==> src/rtl/fft_addr_gen.sv <==
// Address sequencer for an in-place radix-2 DIT FFT: read pairs, twiddle index and delayed write-back.
// Optional feature macro: FFT_ABORT_EN adds i_abort to cut a run short without an o_done pulse.
module fft_addr_gen #(
    parameter int LOG2N    = 4,
    parameter int BFLY_LAT = 2,
    parameter int RD_LAT   = 1
) (
    input  logic             clk,
    input  logic             rst,
    input  logic             i_start,
`ifdef FFT_ABORT_EN
    input  logic             i_abort,
`endif
    output logic             o_busy,
    output logic             o_done,
    output logic [3:0]       o_stage,
    output logic             o_rd_en,
    output logic [LOG2N-1:0] o_rd_addr_a,
    output logic [LOG2N-1:0] o_rd_addr_b,
    output logic [LOG2N-2:0] o_tw_addr,
    output logic             o_wr_en,
    output logic [LOG2N-1:0] o_wr_addr_a,
    output logic [LOG2N-1:0] o_wr_addr_b
);

    localparam int D   = RD_LAT + BFLY_LAT;
    localparam int K_W = LOG2N - 1;
    localparam int C_W = (D > 1) ? $clog2(D) : 1;

    localparam logic [C_W-1:0] CNT_LAST = C_W'(D - 1);
    localparam logic [K_W-1:0] K_LAST   = {K_W{1'b1}};
    localparam logic [3:0]     S_LAST   = 4'(LOG2N - 1);

    typedef enum logic [1:0] {
        IDLE  = 2'd0,
        RUN   = 2'd1,
        DRAIN = 2'd2,
        DONE  = 2'd3
    } state_t;

    state_t           state_q;
    logic [3:0]       s_q;
    logic [K_W-1:0]   k_q;
    logic [C_W-1:0]   cnt_q;
    logic             armed_q;
    logic             abort_q;
    logic             busy_q;
    logic             done_q;
    logic             rd_en_q;
    logic [LOG2N-1:0] rd_a_q;
    logic [LOG2N-1:0] rd_b_q;
    logic [K_W-1:0]   tw_q;

    logic             wv_q [D];
    logic [LOG2N-1:0] wa_q [D];
    logic [LOG2N-1:0] wb_q [D];

    logic             abort_s;
    logic [K_W-1:0]   k_nxt_s;
    logic [3:0]       s_nxt_s;

    function automatic logic [LOG2N-1:0] calc_addr_a(input logic [3:0] s, input logic [K_W-1:0] k);
        logic [LOG2N-1:0] kx;
        logic [LOG2N-1:0] mask;
        kx          = {1'b0, k};
        mask        = (LOG2N'(1) << s) - LOG2N'(1);
        calc_addr_a = ((kx >> s) << (s + 4'd1)) | (kx & mask);
    endfunction

    function automatic logic [LOG2N-1:0] calc_addr_b(input logic [3:0] s, input logic [K_W-1:0] k);
        calc_addr_b = calc_addr_a(s, k) + (LOG2N'(1) << s);
    endfunction

    // In the last stage 1<<s overflows K_W bits to zero, so the mask becomes all ones as required.
    function automatic logic [K_W-1:0] calc_tw(input logic [3:0] s, input logic [K_W-1:0] k);
        logic [K_W-1:0] mask;
        mask    = (K_W'(1) << s) - K_W'(1);
        calc_tw = (k & mask) << (S_LAST - s);
    endfunction

`ifdef FFT_ABORT_EN
    assign abort_s = i_abort;
`else
    assign abort_s = 1'b0;
`endif

    assign k_nxt_s = k_q + K_W'(1);
    assign s_nxt_s = s_q + 4'd1;

    // Sequencer FSM; all outputs registered. armed_q blocks a start on the first edge after reset release.
    always_ff @(posedge clk or negedge rst) begin
        if (!rst) begin
            state_q <= IDLE;
            s_q     <= 4'd0;
            k_q     <= '0;
            cnt_q   <= '0;
            armed_q <= 1'b0;
            abort_q <= 1'b0;
            busy_q  <= 1'b0;
            done_q  <= 1'b0;
            rd_en_q <= 1'b0;
            rd_a_q  <= '0;
            rd_b_q  <= '0;
            tw_q    <= '0;
        end else begin
            armed_q <= 1'b1;
            done_q  <= 1'b0;
            case (state_q)
                IDLE: begin
                    if (i_start && armed_q) begin
                        state_q <= RUN;
                        s_q     <= 4'd0;
                        k_q     <= '0;
                        abort_q <= 1'b0;
                        busy_q  <= 1'b1;
                        rd_en_q <= 1'b1;
                        rd_a_q  <= calc_addr_a(4'd0, '0);
                        rd_b_q  <= calc_addr_b(4'd0, '0);
                        tw_q    <= calc_tw(4'd0, '0);
                    end else begin
                        busy_q  <= 1'b0;
                        rd_en_q <= 1'b0;
                    end
                end
                RUN: begin
                    if (abort_s || (k_q == K_LAST)) begin
                        state_q <= DRAIN;
                        cnt_q   <= '0;
                        rd_en_q <= 1'b0;
                        abort_q <= abort_q | abort_s;
                    end else begin
                        k_q     <= k_nxt_s;
                        rd_en_q <= 1'b1;
                        rd_a_q  <= calc_addr_a(s_q, k_nxt_s);
                        rd_b_q  <= calc_addr_b(s_q, k_nxt_s);
                        tw_q    <= calc_tw(s_q, k_nxt_s);
                    end
                end
                DRAIN: begin
                    if (cnt_q == CNT_LAST) begin
                        if (abort_q || abort_s) begin
                            state_q <= IDLE;
                            busy_q  <= 1'b0;
                        end else if (s_q != S_LAST) begin
                            state_q <= RUN;
                            s_q     <= s_nxt_s;
                            k_q     <= '0;
                            rd_en_q <= 1'b1;
                            rd_a_q  <= calc_addr_a(s_nxt_s, '0);
                            rd_b_q  <= calc_addr_b(s_nxt_s, '0);
                            tw_q    <= calc_tw(s_nxt_s, '0);
                        end else begin
                            state_q <= DONE;
                            busy_q  <= 1'b0;
                            done_q  <= 1'b1;
                        end
                    end else begin
                        cnt_q   <= cnt_q + C_W'(1);
                        abort_q <= abort_q | abort_s;
                    end
                end
                DONE: begin
                    state_q <= IDLE;
                end
                default: begin
                    state_q <= IDLE;
                    busy_q  <= 1'b0;
                    rd_en_q <= 1'b0;
                end
            endcase
        end
    end

    // Write-back delay line: stage D-1 holds the read issued D cycles earlier.
    always_ff @(posedge clk or negedge rst) begin
        if (!rst) begin
            for (int i = 0; i < D; i++) begin
                wv_q[i] <= 1'b0;
                wa_q[i] <= '0;
                wb_q[i] <= '0;
            end
        end else begin
            wv_q[0] <= rd_en_q;
            wa_q[0] <= rd_a_q;
            wb_q[0] <= rd_b_q;
            for (int i = 1; i < D; i++) begin
                wv_q[i] <= wv_q[i-1];
                wa_q[i] <= wa_q[i-1];
                wb_q[i] <= wb_q[i-1];
            end
        end
    end

    assign o_busy      = busy_q;
    assign o_done      = done_q;
    assign o_stage     = s_q;
    assign o_rd_en     = rd_en_q;
    assign o_rd_addr_a = rd_a_q;
    assign o_rd_addr_b = rd_b_q;
    assign o_tw_addr   = tw_q;
    assign o_wr_en     = wv_q[D-1];
    assign o_wr_addr_a = wa_q[D-1];
    assign o_wr_addr_b = wb_q[D-1];

endmodule

==> config.mk <==
export PLATFORM = asap7
export DESIGN_NAME = fft_addr_gen
export DESIGN_NICKNAME = d
export VERILOG_FILES = /design/src/rtl/fft_addr_gen.sv
export SDC_FILE = /design/constraint.sdc
export NUM_CORES = 1
export LEC_CHECK = 0
export BUFFER_PORTS_ARGS = -buffer_cell BUFx4_ASAP7_75t_R
export CAP_MARGIN = 10
export CORE_ASPECT_RATIO = 2
export CORE_MARGIN = 1
export CORE_UTILIZATION = 61
export CORNER = BC
export CTS_CLUSTER_SIZE = 28
export DETAILED_ROUTE_END_ITERATION = 8
export GPL_TIMING_DRIVEN = 0
export PLACE_DENSITY = 0.91
export SLEW_MARGIN = 20
export SYNTH_ARGS = -nofsm -noshare
export SYNTH_HDL_FRONTEND = slang
export SYNTH_SLANG_ARGS = --single-unit
==> constraint.sdc <==
# times in ps, capacitances in fF
create_clock -name clk -period 370 [get_ports clk]
set_input_delay 18.5 -clock clk [delete_from_list [all_inputs] [get_ports clk]]
set_output_delay 18.5 -clock clk [all_outputs]
set_load 0.5 [all_outputs]
# Word level (Yosys, flattened, before mapping)

Cells that the tools add are included.

Add/subtract/negate cells: 10
Eq/ne operators: 13
Shift operators: 9
Muxes and demuxes: 41
Bitwise logic cells: 3
Reduce and logical (&&, ||, !) cells: 11

Operators by type and width:

| cell                                                                     | count |
|---|---|
| 4-bit two-way mux                                                        | 10 |
| 4-bit one-hot mux with 3 select lines                                    | 2 |
| 3-bit two-way mux                                                        | 7 |
| 3-bit one-hot mux with 3 select lines                                    | 2 |
| 2-bit inequality test (second input constant)                            | 7 |
| 2-bit two-way mux                                                        | 6 |
| 3-bit AND reduction                                                      | 4 |
| 1-bit two-way mux                                                        | 9 |
| 4-bit by 1-bit adder with 4-bit output (second input constant)           | 2 |
| 4-bit adder                                                              | 2 |
| 2-bit one-hot mux with 4 select lines                                    | 1 |
| 4-bit one-hot mux with 2 select lines                                    | 1 |
| 1-bit by 4-bit << shifter with 3-bit output (first input constant)       | 2 |
| 1-bit by 4-bit << shifter with 4-bit output (first input constant)       | 2 |
| 4-bit by 4-bit << shifter with 4-bit output                              | 2 |
| 2-bit by 4-bit subtractor with 4-bit output (first input constant)       | 2 |
| 2-bit equality test (second input constant)                              | 3 |
| 5-bit AND reduction                                                      | 1 |
| 3-bit by 4-bit bitwise AND with 4-bit output                             | 1 |
| 4-bit by 2-bit inequality test with 1-bit output (second input constant) | 1 |
| 4-bit bitwise OR                                                         | 1 |
| 2-bit one-hot mux with 2 select lines                                    | 1 |
| 4-bit AND reduction                                                      | 1 |
| 2-bit nonzero test                                                       | 2 |
| 15 further kinds                                                         | 15 |

Register bits: 53
Bits of input ports: 3
Output and inout port bits: 27
Word-level logic and storage cells: 107

# Depth between registers and ports, before layout

Gate-level depths: netlist of the first run.

Depth in word-level cells: 7
Depth in mapped cells: 7
Depth with buffers taken out: 6

# Worst setup path after synthesis of the first run

OpenSTA, ideal clock, no wires.

Path kind: reg-to-reg
Start: reg s_q[3], in the netlist o_stage[3]
End: reg rd_b_q[2], in the netlist o_rd_addr_b[2]
Setup time: 14.8 ps
Arrival time: 174.0 ps
Required time: 355.2 ps
Setup slack: 181.2 ps
Cell stages (with the launch flop): 8
Path buffers: 1
Clock period less this slack: 188.8 ps
Path through: DFFASRHQNx1 BUFx6f AND2x4 AND2x4 OAI21x1 AND3x4 AND2x4 AO221x2

Cells in the longest elaborated chain, start to end: 7
Elaborated cells between the ends (all ways): 20
Classes of those cells: add/sub: 5; eq/ne: 2; shift: 6; mux: 4; bitwise: 2; reduce/logical: 1

Ends and longest elaborated chain:

| item                                                                                                               | line     | source |
|---|---|---|
| start, declared                                                                                                    | 42       | `logic [3:0] s_q;` |
| start signal, assigned                                                                                             | 146      | `s_q <= s_nxt_s;` |
| 4-bit by 1-bit adder with 4-bit output / 1-bit by 4-bit << shifter with 4-bit output (equally long branches)       | -        |  |
| 4-bit by 1-bit adder with 4-bit output (tied with other cells)                                                     | 67       | `calc_addr_a = ((kx >> s) << (s + 4'd1)) \| (kx & mask);` |
| 4-bit by 4-bit << shifter with 4-bit output / 3-bit by 4-bit bitwise AND with 4-bit output (equally long branches) | 67       |  |
| 4-bit adder / 4-bit bitwise OR (equally long branches)                                                             | 71, 67   |  |
| 4-bit two-way mux / 4-bit adder (equally long branches)                                                            | 144, 71  |  |
| 4-bit two-way mux (on tied branches)                                                                               | 140, 126 |  |
| 4-bit one-hot mux with 3 select lines                                                                              | 108      | `case (state_q)` |
| end signal, assigned                                                                                               | 118      | `rd_b_q <= calc_addr_b(4'd0, '0);` |
| end signal, assigned                                                                                               | 135      | `rd_b_q <= calc_addr_b(s_q, k_nxt_s);` |
| end signal, assigned                                                                                               | 150      | `rd_b_q <= calc_addr_b(s_nxt_s, '0);` |
| end, declared                                                                                                      | 51       | `logic [LOG2N-1:0] rd_b_q;` |

Parallel ways exist; a longest one is shown, timed or not. The select of a mux whose other input is x is not followed.
A chain may end at the register's enable or synchronous reset.

# Worst setup path in the final report of the first run

Start: reg s_q[3], in the netlist o_stage[3]
End: reg k_q[2]

Cells in the longest elaborated chain, start to end: 3

Ends and longest elaborated chain:

| item                                             | line | source |
|---|---|---|
| 4-bit by 2-bit inequality test with 1-bit output | 144  | `end else if (s_q != S_LAST) begin` |
| 2-bit inequality test (no source line)           | -    |  |
| 5-bit AND reduction (no source line)             | -    |  |
| end signal, assigned                             | 132  | `k_q <= k_nxt_s;` |
| end, declared                                    | 43   | `logic [K_W-1:0] k_q;` |

Every way passes these cells.

==> results.toml, run 1 <==
[placement]
post-place-cells = 397
portBuffers = 29
finalWeightedCongestion = 0.541
half_perimeter_wire_length_after_placement_um = 458

[cts]
root_buffer = "BUFx4"
cts-root-to-sink-buffers = 2
clock_net_sink_count = 53
ctsHtreeMaxLevel = 2
cts_resized = 0
clkSlewWorstSetupHoldPaths_ps = 21
tritoncts = "built"
tritoncts.num_buffers = 5
clk_latency_ps = 44

[worst_setup_path]
reg2reg_from = "o_stage[3]"
crit_path_slowest_cell = "DFFASRHQNx1"
worst-endpoint-required_ps = 401
rr_endpoint = "k_q[2]"
critical_path.top_delay_family = "simple AND/OR/NAND/NOR gates"
cp-endpoint = "k_q[2]"
critical_path.max_fanout = 8
max_stage_delay_ps = 45
end_kind = "flip-flop"
crit_path_frequent_cell = "AND2x4"
cp_data_arrival_time_ps = 238
r2r.worst_path.cells = 7
startpoint_to_endpoint_class_of_the_critical_path = "reg -> reg"
worst_setup_path_start_kind = "flip-flop"
worstSetupPathDepth = 7
timing.critical_path.cells = "BUFx6f -> AND2x4 -> AND2x4 -> OAI21x1 -> AND3x4 -> AND2x4 -> AO32x2"
r2r_slack_ps = 162
crit_buf_inv = 1
cp-startpoint = "o_stage[3]"

[synth]
yosysTopAreaCell = "DFFASRHQNx1"
yosysMostFrequentCell = "INVx1"
synthesis.instances = 235
post_synth_num_cell_types = 42
ys_ff_latch = 53
synth_area_leaders = "DFFASRHQNx1 55%, INVx1 6.5%, AO21x1 3.6%"
average_size_of_a_mapped_cell_um2 = 0.154
synth.top_cells.by_count = "54 x INVx1, 53 x DFFASRHQNx1, 15 x AO21x1"
yosysWarningCount = 1
netlist.area_leader.share = 0.554
asyncSetResetFlopFracSynth = 1.00
synthesis.area_um2 = 36.2
synth.yosys.seq_area_share = 0.554
synth_flop_cell = "DFFASRHQNx1"

[grt]
first_pass_grt_wire_length_um = 993
gr-total-overflow = 0
grt_usage = 0.0792
grt_max_degree = 54
grt_pass1_vias = 2133

[finish]
layout.cells.non_filler = 407
drive_above_1_share = 0.306
area_growth_syn_to_fin_pct = 23.9
n_antenna_cell = 0
fin_util = 0.770
final_nets = 329

[floorplanning]
dieHeight_um = 12.9
fp.coreArea_um2 = 58.3
die_width_um = 7.45
io-pin-count = 30
fp-row-count = 40
dieArea_um2 = 96.1
initial_utilization = 0.622

[timing]
setup_tns_ps = 0
finalSetupViolCount = 0
final.hold.worst_slack_ps = 4.79
worst_clock_skew_ps = 2.44
slew_violations = 0
max_slew.worst_pin.slew_ps = 117
relSlewSlack = 0.635
timing_hold_violations_final = 0
final_min_period_over_clock_period = 0.561
grt_setup_unrepaired = "false"
maxClockFrequency_ghz = 4.82
post-route-min-period_ps = 208

[hold_path]
worst_hold_path_type = "in -> async"

[route]
drt_pre_antenna_iters = 4
num_vias = 2262
wire_per_inst_um = 1.44
post_drt_via_cell_ratio = 5.56
drc = 0
drt_initial_violations = 98
ant_nets = 0
detail_route.wirelength_um = 586

[pwr]
power.ir.vdd_worst_mv = 4.79
static-leakage-power_nw = 26.2
p_per_area_nw_per_um2 = 6360
total_power_uw = 286

[outcome]
status = "completed"

[job]
maxCapViolCount = 0
==> metal layers <==
| layer | vias to the layer above | wire length, um | global-route usage |
|---|---|---|---|
| M1 | 865 | - | - |
| M2 | 1245 | 190 | 0.159 |
| M3 | 133 | 329 | 0.177 |
| M4 | 19 | 45 | 0.0201 |
| M5 | 0 | 19 | 0.0297 |
| M6 | 0 | 0 | 0 |
| M7 | - | 0 | 0 |
==> cell type report <==
class	instances	area [um2]
Inverter	58	2.78
Clock buffer	7	0.816
Tap cell	80	2.33
Timing Repair Buffer	31	3.11
Fill cell	275	13.4
Sequential cell	53	20.1
Buffer	17	1.74
Tie cell	54	2.36
Clock inverter	1	0.102
Multi-Input combinational cell	106	11.6
==> tightest hold or removal path: cells and delay by family <==
kind                   cells  cell delay (ps)
buffers and inverters      3               57
==> logic make-up (layout without fill, tap and decap cells) <==
kind of cell	count (synthesis)	after routing	share of synthesized area
compound gates	44	44	0.136
simple gates	58	58	0.167
flops	53	53	0.554
xor+xnor	4	4	0.0177
other cells	1	54	0.00121
buf+inv	75	114	0.125
==> metrics by stage <==
| stage | cell area, um2 | setup slack, ps |
|---|---|---|
| after floorplan | 38.6 | 181 |
| after global placement | 43.9 | 169 |
| after detailed placement | 43.9 | 168 |
| after CTS | 44.8 | 163 |
| after global routing | 44.9 | 158 |
| final | 44.9 | 162 |
==> worst min path at each step <==
stage	start	endpoint	slack, ps	depth (start not counted)
after floorplan	rst	armed_q	2	0
after global placement	wa_q[11]	wa_q[7]	31	1
after detailed placement	wb_q[9]	wb_q[5]	31	1
after CTS	rst	o_stage[2]	1	2
after global routing	i_start	o_busy	5	3
final	rst	o_stage[2]	5	3
==> layout by cell type (no fill, tap or decap), types with 2 or more instances in the layout <==
cell type	instances
DFFASRHQNx1	53
NOR2x1	3
AO32x2	2
AND2x2	5
AO21x1	15
AND2x4	5
OA21x2	4
NAND2x1	10
BUFx6f	6
AO22x1	2
OA211x2	2
TIEHIx1	54
AND4x2	3
AND4x1	2
BUFx2	12
BUFx4	34
AOI22x1	2
INVx5	2
OR3x1	7
XNOR2x2	3
NAND2x2	2
INVx1	54
AOI21x1	3
AO32x1	7
OAI21x1	2
AND3x1	12
OR2x2	4
==> registers in the layout, summed over array words and instances, names as in the netlist <==
register and cells:
wa_q 8, wb_q 8, o_rd_addr_a 4, o_rd_addr_b 4
o_stage 4, o_wr_addr_a 4, o_wr_addr_b 4, k_q 3
o_tw_addr 3, cnt_q 2, state_q 2, wv_q 2
armed_q 1, o_busy 1, o_done 1, o_rd_en 1
o_wr_en 1
==> timing repair <==
action | in CTS | in global routing
endpoints found under the hold margin | 53 | 1
setup buffers | 0 | 0
hold buffers | 1 | 1
==> report_power, final <==
part | total (mW) | internal (mW) | leakage (nW) | switching [mW]
registers | 0.151 | 0.151 | 6.13 | 0.000127
logic | 0.0111 | 0.00125 | 19.4 | 0.00987
clock network | 0.124 | 0.0565 | 0.734 | 0.0671
total | 0.286 | 0.208 | 26.2 | 0.0771
(Power assumes the default switching activity.)
==> inputs of run 2 (changes only) <==
--- a/config.mk
+++ b/config.mk
@@ -5,16 +5,17 @@
 export SDC_FILE = /design/constraint.sdc
 export NUM_CORES = 1
 export LEC_CHECK = 0
+export ABC_AREA = 1
 export BUFFER_PORTS_ARGS = -buffer_cell BUFx4_ASAP7_75t_R
 export CAP_MARGIN = 10
 export CORE_ASPECT_RATIO = 2
 export CORE_MARGIN = 1
-export CORE_UTILIZATION = 61
+export CORE_UTILIZATION = 58
 export CORNER = BC
 export CTS_CLUSTER_SIZE = 28
 export DETAILED_ROUTE_END_ITERATION = 8
 export GPL_TIMING_DRIVEN = 0
-export PLACE_DENSITY = 0.91
+export PLACE_DENSITY = 0.87
 export SLEW_MARGIN = 20
 export SYNTH_ARGS = -nofsm -noshare
 export SYNTH_HDL_FRONTEND = slang
==> constraint.sdc (replaced) <==
# times in ps, capacitances in fF
create_clock -name clk -period 220 [get_ports clk]
set_input_delay 11 -clock clk [delete_from_list [all_inputs] [get_ports clk]]
set_output_delay 11 -clock clk [all_outputs]
set_load 0.5 [all_outputs]
==> results.toml, run 2 <==
[synth]
synthesis.area_um2 = 36.1
yosysWarningCount = 1
post_synth_num_cell_types = 31
yosysTopAreaCell = "DFFASRHQNx1"
yosysMostFrequentCell = "INVx1"
ys_ff_latch = 53
synth_flop_cell = "DFFASRHQNx1"
synth.top_cells.by_count = "67 x INVx1, 53 x DFFASRHQNx1, 15 x AO21x1"
synthesis.instances = 247
average_size_of_a_mapped_cell_um2 = 0.146
synth_area_leaders = "DFFASRHQNx1 56%, INVx1 8.1%, AO21x1 3.6%"
asyncSetResetFlopFracSynth = 1.00
synth.yosys.seq_area_share = 0.556
netlist.area_leader.share = 0.556

[route]
post_drt_via_cell_ratio = 5.47
drt_pre_antenna_iters = 2
detail_route.wirelength_um = 576
ant_nets = 0
wl_m4_um = 44
drt_initial_violations = 43
detail_route.wirelength.m2_um = 178
drc = 0
num_vias = 2303
m3_length_um = 335
wire_per_inst_um = 1.37

[pwr]
p_per_area_nw_per_um2 = 36800
p_sw_frac = 0.381
switching_power_uw = 627
power.ir.vdd_worst_mv = 17.9
power_frac_clock = 0.118
seq_power_share = 0.359
combPwrFrac = 0.522
static-leakage-power_nw = 20.2
power_report.internal_total_mw = 1.02

[finish]
n_antenna_cell = 0
reg.largest.list = "wa_q (8), wb_q (8)"
layout.cells.non_filler = 421
layout.cells.most_common_list = "67 x INVx1, 54 x TIEHIx1, 53 x DFFASRHQNx1, 34 x BUFx4, 15 x AO21x1"
mostFrequentLayoutCell = "INVx1"
area_growth_syn_to_fin_pct = 24.0
fillerInstances = 298
final_nets = 341
drive_above_1_share = 0.260

[floorplanning]
fp-row-count = 41
die_width_um = 7.58
dieArea_um2 = 99.8
io-pin-count = 30
initial_utilization = 0.593
dieHeight_um = 13.2
fp.coreArea_um2 = 61.0

[worst_setup_path]
r2r.worst_path.cells = 7
worst_setup_path_start_kind = "flip-flop"
end_kind = "flip-flop"
cp_data_arrival_time_ps = 243
critical_path.max_fanout = 8
worst-endpoint-required_ps = 252
startpoint_to_endpoint_class_of_the_critical_path = "reg -> reg"

[grt]
gr-total-overflow = 0
first_pass_grt_wire_length_um = 962
grt_max_degree = 54
grt_usage = 0.0745
grt_pass1_vias = 2205

[placement]
portBuffers = 29
finalWeightedCongestion = 0.543
half_perimeter_wire_length_after_placement_um = 458
post-place-cells = 411
pre_cts_slack_ps = 11.0

[job]
maxCapViolCount = 0

[timing]
maxClockFrequency_ghz = 4.74
timing_hold_violations_final = 0
worst_clock_skew_ps = 3.61
final_min_period_over_clock_period = 0.959
max_slew.worst_pin.slew_ps = 168
final.setup.worst_slack_ps = 9.09
finalSetupViolCount = 0
grt_setup_unrepaired = "false"
setup_tns_ps = 0
slew_violations = 0
relSlewSlack = 0.474
post-route-min-period_ps = 211

[cts]
post-cts-setup-buffer-count = 0
tritoncts.num_buffers = 5
clkSlewWorstSetupHoldPaths_ps = 22
tritoncts = "built"
cts-root-to-sink-buffers = 2
root_buffer = "BUFx4"
ctsHtreeMaxLevel = 2
clk_latency_ps = 45
clock_net_sink_count = 53

[hold_path]
worst_hold_path_type = "in -> async"

[outcome]
status = "completed"
run 2: cell types whose count changed after synthesis, sizes merged, moves of 5 or more:
cell,change
OAI21,+6
OR3,-7
INV,+14
OR2,-5
NOR2,+8
run 2: per-layer routing:
layer	part of all wire	vias to the layer above	GRT usage
M2	0.31	1286	0.141
M1	-	867	-
M7	0	-	0
M6	0	0	0
M3	0.58	129	0.170
M5	0.031	0	0.0282
M4	0.076	21	0.0206
run 2: layout make-up:
cell class              instances  area, um2  area share
plain buffers                  16       1.65      0.0368
clock buffers                   6      0.685      0.0153
tie cells                      54       2.36      0.0527
repair buffers                 31       3.11      0.0693
flip-flops and latches         53       20.1       0.449
clock inverters                 2      0.160     0.00358
well taps                      82       2.39      0.0534
multi-input cells             105       11.1       0.247
inverters                      72       3.27      0.0729
run 2: logic make-up (layout without fill, tap and decap cells):
group,count (synthesis),after routing,share of synthesized area
compound gates,51,51,0.158
flops,53,53,0.556
simple gates,53,53,0.144
xor+xnor,1,1,0.00444
other cells,1,54,0.00121
buf+inv,88,127,0.136
run 2: worst paths after layout:
check	slack (ps)	from	to
hold reg to reg	29	wa_q[4]	o_wr_addr_a[0]
min in group clk	27	i_start	k_q[1]
setup / recovery	9	state_q[1]	o_stage[1]
setup reg to reg	9	state_q[1]	o_stage[1]
hold / removal	24	rst	state_q[0]
max in group asynchronous	161	rst	wa_q[8]
run 2: what timing repair did:
| item | 4_1_cts | 5_1_grt |
|---|---|---|
| hold buffers | 2 | 0 |
| gates resized for setup | 0 | 0 |
| endpoints found under the hold margin | 53 | 0 |
run 2: stage by stage:
step | hold WS [ps] | instance area (um2) | power [mW] | utilization
final | 23.7 | 44.8 | 1.65 | 0.735
after detailed placement | 30.7 | 43.8 | 1.46 | 0.718
after global routing | 27.3 | 44.8 | 1.71 | 0.735
after floorplan | -5.90 | 38.4 | 1.26 | -
after CTS | 25.3 | 44.8 | 1.65 | 0.735
after global placement | 30.1 | 43.8 | 1.45 | 0.718
run 2: power groups by stage:
stage | clock [mW] | combinational [mW] | sequential, mW
2_1_floorplan | 0 | 0.669 | 0.596
3_3_place_gp | 0 | 0.844 | 0.601
3_5_place_dp | 0 | 0.858 | 0.604
4_1_cts | 0.198 | 0.862 | 0.593
5_1_grt | 0.207 | 0.902 | 0.600
6_report | 0.195 | 0.861 | 0.592
run 2: critical path, cell delays in order (launching register included):
cell and delay [ps]:
DFFASRHQNx1 63, INVx3 15, NAND2x1 19, INVx2 20
AOI211x1 31, NAND2x1 24, INVx1 15, OAI21x1 10
==> inputs of run 3 (changes only) <==
--- a/config.mk
+++ b/config.mk
@@ -5,7 +5,6 @@
 export SDC_FILE = /design/constraint.sdc
 export NUM_CORES = 1
 export LEC_CHECK = 0
-export ABC_AREA = 1
 export BUFFER_PORTS_ARGS = -buffer_cell BUFx4_ASAP7_75t_R
 export CAP_MARGIN = 10
 export CORE_ASPECT_RATIO = 2
@@ -16,7 +15,7 @@
 export DETAILED_ROUTE_END_ITERATION = 8
 export GPL_TIMING_DRIVEN = 0
 export PLACE_DENSITY = 0.87
-export SLEW_MARGIN = 20
+export SLEW_MARGIN = 40
 export SYNTH_ARGS = -nofsm -noshare
 export SYNTH_HDL_FRONTEND = slang
 export SYNTH_SLANG_ARGS = --single-unit
==> results.toml, run 3 (synthesis results as in run 1) <==
[outcome]
status = "completed"

[grt]
grt_usage = 0.0814
first_pass_grt_wire_length_um = 1040
grt_pass1_vias = 2233
grt_max_degree = 54
gr-total-overflow = 0

[cts]
cts_resized = 0
clkSlewWorstSetupHoldPaths_ps = 22
root_buffer = "BUFx4"
clock_net_sink_count = 53
post_cts_hold_buffer_count = 3
post-cts-setup-buffer-count = 0
cts-root-to-sink-buffers = 2
tritoncts.num_buffers = 5
tritoncts = "built"
clk_latency_ps = 44
ctsHtreeMaxLevel = 2

[floorplanning]
dieArea_um2 = 100
dieHeight_um = 13.2
io-pin-count = 30
initial_utilization = 0.589
die_width_um = 7.59
fp-row-count = 41
fp.coreArea_um2 = 61.6

[finish]
seq_area_um2 = 20.1
layout.cells.most_common_list = "54 x INVx1, 54 x TIEHIx1, 53 x DFFASRHQNx1, 34 x BUFx4, 15 x AO21x1"
reg.largest.list = "wa_q (8), wb_q (8)"
n_antenna_cell = 0
final_nets = 330
fin_util = 0.733
drive_above_1_share = 0.308
fillerInstances = 307
area_growth_syn_to_fin_pct = 24.6
multi_input_area_um2 = 11.6

[worst_setup_path]
cp_data_arrival_time_ps = 238
worst-endpoint-required_ps = 251
startpoint_to_endpoint_class_of_the_critical_path = "reg -> reg"
end_kind = "flip-flop"
worst_setup_path_start_kind = "flip-flop"
crit_path_frequent_cell = "AND2x4"
critical_path.top_delay_family = "simple AND/OR/NAND/NOR gates"
critical_path.max_fanout = 8
crit_buf_inv = 1
crit_path_slowest_cell = "DFFASRHQNx1"
max_stage_delay_ps = 45
timing.critical_path.cells = "BUFx6f -> AND2x4 -> AND2x4 -> OAI21x1 -> AND3x4 -> AND2x4 -> AO221x2"

[route]
ant_nets = 0
drc = 0
wire_per_inst_um = 1.54
detail_route.wirelength_um = 632
num_vias = 2280
wl_m4_um = 42
m3_length_um = 396
drt_pre_antenna_iters = 4
detail_route.wirelength.m2_um = 171
drt_initial_violations = 19
post_drt_via_cell_ratio = 5.56

[timing]
relSlewSlack = 0.482
grt_setup_unrepaired = "false"
worst_clock_skew_ps = 3.25
max_slew.worst_pin.slew_ps = 166
post-route-min-period_ps = 207
timing_hold_violations_final = 0
setup_tns_ps = 0
maxClockFrequency_ghz = 4.84
slew_violations = 0
finalSetupViolCount = 0
final_min_period_over_clock_period = 0.940

[placement]
finalWeightedCongestion = 0.533
half_perimeter_wire_length_after_placement_um = 502
portBuffers = 29

[job]
maxCapViolCount = 0

[hold_path]
worst_hold_path_type = "in -> reg"

[pwr]
static-leakage-power_nw = 26.4
power.ir.vdd_worst_mv = 9.95
p_per_area_nw_per_um2 = 11000
run 3: cell types whose count changed in the layout (fill, tap and decap cells not counted), sizes merged, moves of 5 or more:
cell | before | now
OR3 | 0 | 7
INV | 74 | 59
NOR2 | 12 | 4
OAI21 | 8 | 2
OR2 | 0 | 5
run 3: cell type report:
class                           count  share of cell area
Timing Repair Buffer               32              0.0704
Clock inverter                      1             0.00226
Sequential cell                    53               0.445
Inverter                           58              0.0617
Tie cell                           54              0.0523
Buffer                             17              0.0384
Multi-Input combinational cell    106               0.257
Tap cell                           82              0.0530
Clock buffer                        7              0.0203
run 3: worst min-delay path, cell delays in order:
cell	delay (ps)
BUFx2	10
BUFx4	18
AND4x1	15
AO21x1	15
run 3: report_power, final:
group          switching [mW]  internal, mW
clock                   0.114         0.110
sequential           0.000208         0.254
combinational          0.0168       0.00237
run 3: final timing paths:
path / end / slack (ps) / depth (start not counted) / from
min in group asynchronous: wa_q[5] / 26 / 3 / rst
worst min register to register: o_wr_addr_b[2] / 30 / 1 / wb_q[6]
worst min-delay path: o_busy / 11 / 4 / i_start
max in group asynchronous: armed_q / 163 / 3 / rst
worst max-delay path: o_rd_addr_b[2] / 13 / 7 / o_stage[3]
worst max register to register: o_rd_addr_b[2] / 13 / 7 / o_stage[3]
run 3: per-layer routing:
| layer | vias to the layer above | GRT usage | part of all wire |
|---|---|---|---|
| M1 | 867 | - | - |
| M3 | 142 | 0.201 | 0.63 |
| M5 | 0 | 0.0290 | 0.035 |
| M7 | - | 0 | 0 |
| M4 | 23 | 0.0201 | 0.066 |
| M2 | 1248 | 0.140 | 0.27 |
| M6 | 0 | 0 | 0 |
run 3: metrics by stage:
| stage | power, mW | setup WS [ps] | hold slack (ps) | instances | instance area (um2) |
|---|---|---|---|---|---|
| floorplan | 0.271 | 31.2 | -5.90 | 288 | 38.6 |
| global placement | 0.279 | 19.4 | 30.2 | 399 | 43.9 |
| detailed placement | 0.279 | 19.1 | 31.2 | 399 | 43.9 |
| CTS | 0.498 | 14.7 | 10.6 | 410 | 45.2 |
| global route | 0.511 | 8.49 | 10.0 | 410 | 45.2 |
| finish | 0.497 | 13.3 | 11.0 | 410 | 45.2 |
